--- config.mk ---
export PLATFORM = ihp-sg13g2
export DESIGN_NAME = seg_scan
export DESIGN_NICKNAME = d
export VERILOG_FILES = /design/src/rtl/seg_pkg.sv /design/src/rtl/seg_hex7.sv /design/src/rtl/seg_scan.sv
export SDC_FILE = /design/constraint.sdc
export NUM_CORES = 1
export LEC_CHECK = 0
export BUFFER_PORTS_ARGS = -buffer_cell sg13g2_buf_2
export CORE_ASPECT_RATIO = 0.5
export CORE_MARGIN = 24
export CORE_UTILIZATION = 50
export DETAILED_ROUTE_END_ITERATION = 10
export PLACE_DENSITY = 0.72
export SETUP_SLACK_MARGIN = 0.15
export SYNTH_ARGS = -nofsm -noshare
export SYNTH_HDL_FRONTEND = slang
export SYNTH_SLANG_ARGS = --single-unit
--- constraint.sdc ---
create_clock -name clk -period 1.8 [get_ports clk]
set_input_delay 0.54 -clock clk [delete_from_list [all_inputs] [get_ports clk]]
set_output_delay 0.54 -clock clk [all_outputs]
set_load 0.005 [all_outputs]
--- src/rtl/seg_pkg.sv ---
// Shared constants for the seven-segment scanner: active-low segment codes
// (bit7=a .. bit1=g, bit0=dp) and a table lookup helper.
package seg_pkg;

    localparam int         DP_BIT    = 0;
    localparam logic [7:0] SEG_BLANK = 8'hFF;

    localparam logic [0:15][7:0] SEG_TABLE = '{
        8'h03, 8'h9F, 8'h25, 8'h0D, 8'h99, 8'h49, 8'h41, 8'h1F,
        8'h01, 8'h09, 8'h11, 8'hC1, 8'h63, 8'h85, 8'h61, 8'h71
    };

    function automatic logic [7:0] seg_lookup(input logic [3:0] nib);
        return SEG_TABLE[nib];
    endfunction

endpackage

--- src/rtl/seg_hex7.sv ---
// Combinational hex nibble to active-low segment code, with blanking and
// decimal point override.
module seg_hex7
    import seg_pkg::*;
(
    input  logic [3:0] nib,
    input  logic       dp,
    input  logic       blank,
    output logic [7:0] code
);

    always_comb begin
        code = blank ? SEG_BLANK : seg_lookup(nib);
        if (dp) code[DP_BIT] = 1'b0;
    end

endmodule

--- src/rtl/seg_scan.sv ---
// Multiplexed seven-segment display scanner: prescaled digit rotation,
// frame-synchronous shadow capture and leading-zero suppression.
module seg_scan
    import seg_pkg::*;
#(
    parameter int DIGITS        = 4,
    parameter int CLK_DIV       = 100000,
    parameter int AN_ACTIVE_LOW = 1
) (
    input  logic                  clk,
    input  logic                  rst_n,
    input  logic [4*DIGITS-1:0]   value,
    input  logic [DIGITS-1:0]     dp_mask,
    input  logic                  lz_en,
    input  logic                  load,
    output logic [7:0]            light,
    output logic [DIGITS-1:0]     an,
    output logic                  frame_done
);

    localparam int CNT_W = $clog2(CLK_DIV);
    localparam int IDX_W = (DIGITS > 1) ? $clog2(DIGITS) : 1;
    localparam logic [CNT_W-1:0]  CNT_LAST = CNT_W'(CLK_DIV - 1);
    localparam logic [IDX_W-1:0]  IDX_LAST = IDX_W'(DIGITS - 1);
    localparam logic [DIGITS-1:0] AN_OFF   = (AN_ACTIVE_LOW != 0) ? {DIGITS{1'b1}} : '0;

    logic [CNT_W-1:0]    cnt;
    logic [IDX_W-1:0]    idx;
    logic                pending;
    logic [4*DIGITS-1:0] shadow_val;
    logic [DIGITS-1:0]   shadow_dp;

    logic                tick, wrap, capture;
    logic [4*DIGITS-1:0] upper;
    logic [DIGITS-1:0]   dp_sel, sel_1h, an_next;
    logic                blank;
    logic [7:0]          code;

    assign tick    = (cnt == CNT_LAST);
    assign wrap    = tick && (idx == IDX_LAST);
    assign capture = wrap && (pending || load);

    // Shifting the selected digit to the bottom gives both its nibble and,
    // via the all-zero test, whether every more-significant digit is zero.
    assign upper   = shadow_val >> {idx, 2'b00};
    assign dp_sel  = shadow_dp >> idx;
    assign blank   = lz_en && (idx != '0) && (upper == '0);
    assign sel_1h  = DIGITS'(1) << idx;
    assign an_next = (AN_ACTIVE_LOW != 0) ? ~sel_1h : sel_1h;

    seg_hex7 u_hex7 (
        .nib   (upper[3:0]),
        .dp    (dp_sel[0]),
        .blank (blank),
        .code  (code)
    );

    always_ff @(posedge clk or negedge rst_n) begin
        if (!rst_n) begin
            cnt        <= '0;
            idx        <= '0;
            pending    <= 1'b0;
            shadow_val <= '0;
            shadow_dp  <= '0;
            light      <= SEG_BLANK;
            an         <= AN_OFF;
            frame_done <= 1'b0;
        end else begin
            cnt <= tick ? '0 : cnt + 1'b1;
            if (tick) idx <= wrap ? '0 : idx + 1'b1;
            // A load landing on the consuming wrap is absorbed by that capture.
            if (wrap)      pending <= 1'b0;
            else if (load) pending <= 1'b1;
            if (capture) begin
                shadow_val <= value;
                shadow_dp  <= dp_mask;
            end
            frame_done <= wrap;
            light      <= code;
            an         <= an_next;
        end
    end

endmodule

Word-level counts from Yosys, hierarchy flattened
Memories as Yosys holds them, arrays and structs flattened.
Index checks and enable logic that the tools add are counted.
{"block": "classes", "add_sub_neg": 2, "magnitude_cmp": 1, "eq_ne": 2, "n_shift": 3, "n_mux": 8, "n_bitwise": 2, "n_reduce_logical": 8}
{"operator": "8-bit 2-to-1 mux", "count": 3}
{"operator": "17-bit by 1-bit adder with 17-bit output, second input constant", "count": 1}
{"operator": "17-bit == test, second input constant", "count": 1}
{"operator": "17-bit 2-to-1 mux", "count": 1}
{"operator": "16-bit zero test", "count": 1}
{"operator": "16-bit by 4-bit right shift with 16-bit output", "count": 1}
{"operator": "5-bit greater-or-equal comparator, second input constant", "count": 1}
{"operator": "4-bit inverter with 5-bit output", "count": 1}
{"operator": "1-bit logical AND", "count": 4}
{"operator": "4-bit inverter", "count": 1}
{"operator": "2-bit nonzero test", "count": 2}
{"operator": "1-bit by 2-bit << shifter with 4-bit output, first input constant", "count": 1}
{"operator": "4-bit by 2-bit right shift with 1-bit output", "count": 1}
{"operator": "1-bit 2-to-1 mux", "count": 3}
{"operator": "2-bit by 1-bit adder with 2-bit output, second input constant", "count": 1}
{"operator": "2-bit == test, second input constant", "count": 1}
{"operator": "2-bit 2-to-1 mux", "count": 1}
{"operator": "1-bit logical OR", "count": 1}
{"block": "word_totals", "ff_bits": 53, "rom_bits": 128, "input_bits": 24, "output_inout_bits": 13, "elab_cells": 35, "memories": 1}
{"memory": "(name not given)", "words": 16, "word_bits": 8, "read_ports": 1, "rd_ports_with_merged_regs": 0, "wr": 0, "line": "seg_pkg.sv:14", "rtl": "return SEG_TABLE[nib];"}

Longest topological paths before layout
Gate-level depths: netlist of the first run.
{"block": "depth", "ltp_word": 7, "depth_mapped": 8, "ltp_nobuf": 5}

Modules after synthesis
A second synthesis of the first run with hierarchy kept.
{"block": "hier_totals", "hier_cells": 221, "area_unflattened_um2": 4566.8}
{"module": "seg_scan", "instances": 1, "cells_per_inst": 179, "area_per_inst_um2": 4129.6, "seq_area_each_um2": 2596.4}
{"module": "seg_hex7", "instances": 1, "cells_per_inst": 42, "area_per_inst_um2": 437.2, "seq_area_each_um2": 0.0}

Worst setup path after synthesis of the first run
No wires, ideal clock.
{"block": "synth_path", "path_type": "flip-flop to flip-flop", "start": "register cnt[0]", "end": "register shadow_val[11]", "t_arrival_ns": 1.179, "required_ns": 1.678, "setup_slack_ns": 0.499, "path_stages_with_launch": 8, "path_buffers": 2, "period_less_slack_ns": 1.301, "cell_sequence": "dfrbpq_1 -> nand4_1 -> nor2_2 -> and4_1 -> buf_8 -> and2_2 -> buf_8 -> mux2_1"}
{"block": "synth_via", "elab_chain_len": 3}
{"element": "start: declaration", "line": "seg_scan.sv:27", "rtl": "logic [CNT_W-1:0] cnt;"}
{"element": "start signal: assignment", "line": "seg_scan.sv:69", "rtl": "cnt <= tick ? '0 : cnt + 1'b1;"}
{"element": "17-bit == test", "line": "seg_scan.sv:39", "rtl": "assign tick = (cnt == CNT_LAST);"}
{"element": "1-bit logical AND", "line": "seg_scan.sv:40", "rtl": "assign wrap = tick && (idx == IDX_LAST);"}
{"element": "1-bit logical AND", "line": "seg_scan.sv:41", "rtl": "assign capture = wrap && (pending || load);"}
{"element": "end signal: assignment", "line": "seg_scan.sv:75", "rtl": "shadow_val <= value;"}
{"element": "end: declaration", "line": "seg_scan.sv:30", "rtl": "logic [4*DIGITS-1:0] shadow_val;"}
No other way between the ends.
A chain may end at the register's enable or synchronous reset.

Final worst setup path of the first run
{"block": "layout_path", "start": "register cnt[0]", "end": "register shadow_val[9]"}
The elaborated chain is that of the path after synthesis.

==> impl_results.md, run 1 <==
- Status: complete, no violations
- Peak Freq: approximately 0.65 GHz
- Kind of start point of the critical path: flip-flop
- Fraction of layout instances using a drive strength above 1: 0.1955
- Via count of the first global-routing pass: about 1.7k
- Routed WL per cell: ~26 um
- Routed WL: 6.928 mm
- Stage delay of the slowest cell on the critical path: between 200 and 300 ps
- Path class of the lowest-slack min-delay path: reg2reg
- Post-cts gate resize count: 0
- GP Congestion: roughly 0.49
- Synthesis-to-finish area growth: 11.28%
- Setup_tns: 0 ps
- Count of pins on the block boundary: 37
- Worst endpoint required time: ~1900 ps
- Buffers plus inverters on the worst setup path: 1
- Number of different library cells in the post-synthesis netlist: 29
- Cell count after synthesis: ~210
- Vertical die dimension: 114.6 um
- Clock Pin Slew Worst Setup and Hold Paths: around 40 ps
- Post-route clock period utilization: 0.8591
- Commonest non-fill, non-tap cell in the layout: sg13g2_dfrbpq_1
- Total vias in the final route: approximately 1.6k
- Total die area: 0.02078 mm^2
- Total cell area at the placement stage: roughly 0.0048 mm^2
- Design area: 0.004941 mm^2
- Floorplan core area: approximately 0.0080 mm^2
- Post-synth design cell area: about 0.0044 mm^2
- Count of buffers inserted at the top-level ports: 36
- Commonest cells after routing, fill and taps aside: 53 x sg13g2_dfrbpq_1, 40 x sg13g2_buf_2, 24 x sg13g2_mux2_1, 22 x sg13g2_inv_1, 17 x sg13g2_nor2_1
- Sum of net half-perimeters after detailed placement: 5.525 mm
- CTS Root Buffer Type: sg13g2_buf_4
- Part of the Yosys area used for sequential elements: 0.5848
- Kind of end point of the critical path: flip-flop
- Total global routing track utilization: 0.04772
- Width of the die: ~180 um
- ANT nets after route: 0
- CTS tree: built
- Final Instance Count excl. Fillers: 266
- # H-tree levels: 3
- Yosys warning count: 1
- Vias per cell: between 5 and 6
- Class of the most critical setup path: reg2reg
- Initial Util: 0.5521
- Yosys reg bits: 53
- Setup repair after global routing missed its margin: false
- Number of pins with negative max-slew slack in the final report: 0
- Deepest clock path buffer count: 2
- Total instance count after detailed placement: 254
- Reg2reg setup slack: 250 ps
- Worst slew pin tran: between 200 and 300 ps
- Postcts setup bufs: 0
- Static Leak: ~220 nW
- Initial antenna violation count: 0
- Clock network latency to the later pin of the worst-skew pair: ~240 ps
- Sink Count: between 50 and 60
- Final Net Count: just under 300
- Largest voltage drop on the vdd net: roughly 3.5 mV
- Area share of the leading cell type in the synthesized netlist: 0.5848
- Final-report setup violation count: 0
- Hold violation count in the final report: 0
- Worst slew margin relative to its limit: 0.8932
- Starting DRT DRC Count: 110
- Data arrival time of the critical path: around 1700 ps
- Max-fanout violation count: 0
- Number of remaining DRC errors: 0
- Mean post-synth cell area: 21.24 um^2
- Cell with the biggest individual delay on the critical path: sg13g2_and4_1
- Rows: 16
- Well-tap cell count: 0
- Largest net degree at the start of global routing: 9
- Max FO, Critical Path: 8
- Count of max-cap constraint violations: 0
- Synthesized net count: 233
- Tmin final: 1546 ps
- Antenna diode count: 0
- Critical-path cell list: nand4_1, nor2_2, and4_1, and2_2, buf_1, mux2_1
- Pre-Repair DR Iteration Count: 4
- Total grt overflow: 0
- TritonCTS buffer count: 9
- Top area cells in the synthesized netlist: sg13g2_dfrbpq_1 58%, sg13g2_mux2_1 9.8%, sg13g2_xnor2_1 4.6%
- Count of hold buffers inserted by post-cts repair: 0
- Library cell with the largest summed area after synthesis: sg13g2_dfrbpq_1
- Wire length of the first global-routing pass: 10.95 mm
- Power density over cell area: roughly 410 mW/mm^2
- Fin Clk Skew: slightly below 4 ps
- Dominant delay contributor by cell family on the critical path: simple AND/OR/NAND/NOR gates
-- cell usage after synthesis, drive strengths merged --
cell / count
a21oi: 2
a221oi: 2
a22oi: 1
and2: 3
and3: 2
and4: 2
buf: 9
dfrbpq: 53
inv: 19
mux2: 24
mux4: 5
nand2: 12
nand2b: 4
nand3: 10
nand3b: 1
nand4: 5
nor2: 18
nor2b: 2
nor3: 5
nor4: 4
o21ai: 7
or2: 1
or3: 1
xnor2: 14
xor2: 3
-- sequential cells by signal, indices dropped and copies added (netlist names) --
name / count
pending: 1
light: 8
shadow_val: 16
frame_done: 1
shadow_dp: 4
idx: 2
an: 4
cnt: 17
-- worst reg2reg max path: cells and delay by family (launching register included) --
kind                   cells  stage delay [ps]
and+or+nand+nor            4              780
DFF                        1              230
buffers and inverters      1              210
muxes                      1              200
-- report_power, final --
| group | internal [W] | switching [W] | total, W |
|---|---|---|---|
| clock network | 0.000189 | 0.000240 | 0.000429 |
| logic | 0.0000168 | 0.0000202 | 0.0000370 |
| registers | 0.00155 | 0.00000000000000000000757 | 0.00155 |
-- layout make-up --
| cell class | instances | area [um^2] |
|---|---|---|
| Clock buffer | 9 | 130.6 |
| Clock inverter | 3 | 16.33 |
| Fill cell | 384 | 3101 |
| Inverter | 19 | 103.4 |
| Multi-Input combinational cell | 128 | 1622 |
| Sequential cell | 53 | 2596 |
| Timing Repair Buffer | 54 | 471.7 |
-- cells by family (layout without fill, tap and decap cells) --
group	Yosys count	after routing	share of synthesized area
AOI/OAI and AO/OA	12	12	0.02737
and+or+nand+nor	70	70	0.1414
DFF	53	53	0.5848
muxes	29	29	0.1410
xor gates and xnor gates	17	17	0.05558
buffers and inverters	28	85	0.04986
-- final timing paths --
path	start	to	depth (start not counted)
min reg2reg	cnt[3]	cnt[3]	1
max in group asynchronous	rst_n	shadow_val[13]	3
max	cnt[0]	shadow_val[9]	6
max reg2reg	cnt[0]	shadow_val[9]	6
min in group asynchronous	rst_n	cnt[11]	1
min	cnt[3]	cnt[3]	1
-- layer usage --
layer,track usage,wire length [um],up-vias,share of wire
Metal5,0,0,-,0
Metal4,0,86,0,0.012
Metal3,0.06649,2619,30,0.38
Metal2,0.1344,4222,696,0.61
Metal1,-,-,869,-
-- stage by stage --
stage | worst slack [ps] | power, W | hold WS (ps) | util
after floorplan | 499.3 | 0.001574 | 260.6 | -
after global placement | 342.2 | 0.001610 | 279.0 | 0.5959
after detailed placement | 240.7 | 0.001610 | 278.1 | 0.5959
after CTS | 226.3 | 0.002031 | 293.3 | 0.6142
after global routing | 154.4 | 0.002071 | 312.9 | 0.6144
final | 253.7 | 0.002018 | 288.8 | 0.6144
(Power assumes the default switching activity.)
==> run 2, diff against run 1 <==
clock period = 1.7 ns   (was 1.8 ns; I/O delays follow)
==> impl_results.md, run 2 (synthesis gave the netlist of run 1 again) <==
- Total grt overflow: 0 (unchanged)
- Count of hold buffers inserted by post-cts repair: 0 (unchanged)
- Initial Util: 0.5521 (unchanged)
- Well-tap cell count: 0 (unchanged)
- Max-fanout violation count: 0 (unchanged)
- Initial antenna violation count: 0 (unchanged)
- Worst slew margin relative to its limit: 0.8876 (-0.005561)
- Number of remaining DRC errors: 0 (unchanged)
- Kind of end point of the critical path: flip-flop
- Vias per cell: 5.806 (-3.2%)
- Rows: 16 (unchanged)
- Cell internal power dissipation: 0.001860 W (+5.9%)
- GP Congestion: 0.4910 (-0.32%)
- Design area: 0.004948 mm^2 (+0.15%)
- Post-route clock period utilization: 0.7981 (-0.06097)
- CTS Root Buffer Type: sg13g2_buf_4
- Commonest non-fill, non-tap cell in the layout: sg13g2_dfrbpq_1
- Fin Clk Skew: 2.506 ps (-1.450 ps)
- Largest net degree at the start of global routing: 9 (unchanged)
- Logic pwr share: 0.018 (about the same)
- Pre-Repair DR Iteration Count: 4 (unchanged)
- Largest Register: cnt
- Worst endpoint required time: 1820 ps (-100 ps)
- Starting DRT DRC Count: 112 (+1.8%)
- Sink Count: 53 (unchanged)
- Largest voltage drop on the vdd net: 4.185 mV (+20%)
- Number of pins with negative max-slew slack in the final report: 0 (unchanged)
- Pre-CTS worst setup slack: 300.9 ps (+60.21 ps)
- Setup repair after global routing missed its margin: false
- Psw: 0.0002771 W (+6.4%)
- Total die area: 0.02078 mm^2 (unchanged)
- Kind of start point of the critical path: flip-flop
- Total vias in the final route: 1,556 (-2.4%)
- Width of the die: 181.3 um (unchanged)
- Final Net Count: 291 (+0.69%)
- Clock Power Share: 0.214 (about the same)
- Final Hold Slack: 289.5 ps (+0.7490 ps)
- Deepest clock path buffer count: 2 (unchanged)
- Fraction of layout instances using a drive strength above 1: 0.1903 (-0.005190)
- Count of buffers inserted at the top-level ports: 36 (unchanged)
- Worst-case setup margin in the final layout: 343.3 ps (+89.55 ps)
- Largest registers: cnt: 17 flops, shadow_val: 16 flops, light: 8 flops
- Final-report setup violation count: 0 (unchanged)
- CTS tree: built
- # H-tree levels: 3 (unchanged)
- Worst slew pin tran: 281.8 ps (+13.94 ps)
- ANT nets after route: 0 (unchanged)
- Status: complete, no violations
- Register share of total power: 0.768 (about the same)
- Flip-flop count of the largest register after layout: 17 (unchanged)
- Clock network latency to the later pin of the worst-skew pair: 230 ps (about the same)
- Count of max-cap constraint violations: 0 (unchanged)
- Data arrival time of the critical path: 1470 ps (-200 ps)
- Antenna diode count: 0 (unchanged)
- Switching share of total power: 0.1296 (+0.0006341)
- Total global routing track utilization: 0.04696 (-0.0007643)
- Static Leak: 218.0 nW (-2.1%)
- Clock Pin Slew Worst Setup and Hold Paths: 50 ps (about the same)
- Routed WL per cell: 25.57 um (-1.8%)
- Max FO, Critical Path: 8 (unchanged)
- Final Instance Count excl. Fillers: 268 (+0.75%)
- Hold violation count in the final report: 0 (unchanged)
- Setup_tns: 0 ps (unchanged)
- Tmin final: 1357 ps (-189.6 ps)
- Peak Freq: 0.7371 GHz (+14%)
- Total instance count after detailed placement: 256 (+0.79%)
- Synthesis-to-finish area growth: 11.44%
- Power density over cell area: 432.0 mW/mm^2 (+5.8%)
- Routed WL: 6.853 mm (-1.1%)
- Path class of the lowest-slack min-delay path: reg2reg
- Wire length of the first global-routing pass: 10.81 mm (-1.3%)
- Floorplan core area: 0.008041 mm^2 (unchanged)
- Total cell area at the placement stage: 0.004799 mm^2 (+0.15%)
- Via count of the first global-routing pass: 1,724 (+0.88%)
- Count of pins on the block boundary: 37 (unchanged)
- Commonest cells after routing, fill and taps aside: 53 x sg13g2_dfrbpq_1, 40 x sg13g2_buf_2, 24 x sg13g2_mux2_1, 22 x sg13g2_inv_1, 17 x sg13g2_nor2_1
- TritonCTS buffer count: 9 (unchanged)
- Fill cell total of the finished layout: 408 (+6.3%)
- Sum of net half-perimeters after detailed placement: 5.393 mm (-2.4%)
- Vertical die dimension: 114.6 um (unchanged)
- Class of the most critical setup path: reg2reg
-- run 2: timing repair --
| action | 4_1_cts | 5_1_grt |
|---|---|---|
| setup endpoints to repair | 0 | 5 |
| resized for setup | 0 | 1 |
| setup buffers | 0 | 0 |
-- run 2: power by group through the flow --
stage / Combinational (W) / Sequential, W / Clock, W
after floorplan: 0.000000384 / 0.00167 / 0
after global placement: 0.0000380 / 0.00167 / 0
after detailed placement: 0.0000393 / 0.00167 / 0
after CTS: 0.0000392 / 0.00164 / 0.000468
after global routing: 0.0000428 / 0.00164 / 0.000520
final: 0.0000386 / 0.00164 / 0.000456
-- run 2: per-layer routing --
metal | routed length [um] | share of wire | GRT usage | vias to the layer above
Metal1 | - | - | - | 880
Metal2 | 4136 | 0.60 | 0.1315 | 648
Metal3 | 2552 | 0.37 | 0.06600 | 28
Metal4 | 165 | 0.024 | 0 | 0
Metal5 | 0 | 0 | 0 | -
-- run 2: final timing paths --
path                             start              to  slack, ps  depth (start not counted)
worst max-delay path            cnt[0]   shadow_val[6]        340                          6
worst min-delay path            cnt[3]          cnt[3]        290                          1
worst max register to register  cnt[0]   shadow_val[6]        340                          6
worst min register to register  cnt[3]          cnt[3]        290                          1
max in group asynchronous        rst_n  shadow_val[12]        770                          3
min in group asynchronous        rst_n         cnt[15]        480                          1
-- run 2: final cells by class --
type                            instances  area, um^2  area share
Timing Repair Buffer                   56       479.0     0.09681
Clock inverter                          3       16.33    0.003300
Multi-Input combinational cell        128        1622      0.3278
Sequential cell                        53        2596      0.5248
Clock buffer                            9       130.6     0.02640
Inverter                               19       103.4     0.02090
-- run 2: per-stage QoR --
step / util / total power, W
final: 0.6153 / 0.002137
after global routing: 0.6153 / 0.002202
after CTS: 0.6151 / 0.002149
after detailed placement: 0.5968 / 0.001704
after global placement: 0.5968 / 0.001703
after floorplan: - / 0.001666
-- run 2: critical path: stages (launching register included) --
cell and delay, ps:
sg13g2_dfrbpq_1 240, sg13g2_nand4_1 170, sg13g2_nor2_2 130, sg13g2_and4_1 170
sg13g2_and2_2 180, sg13g2_buf_2 170, sg13g2_mux2_1 190
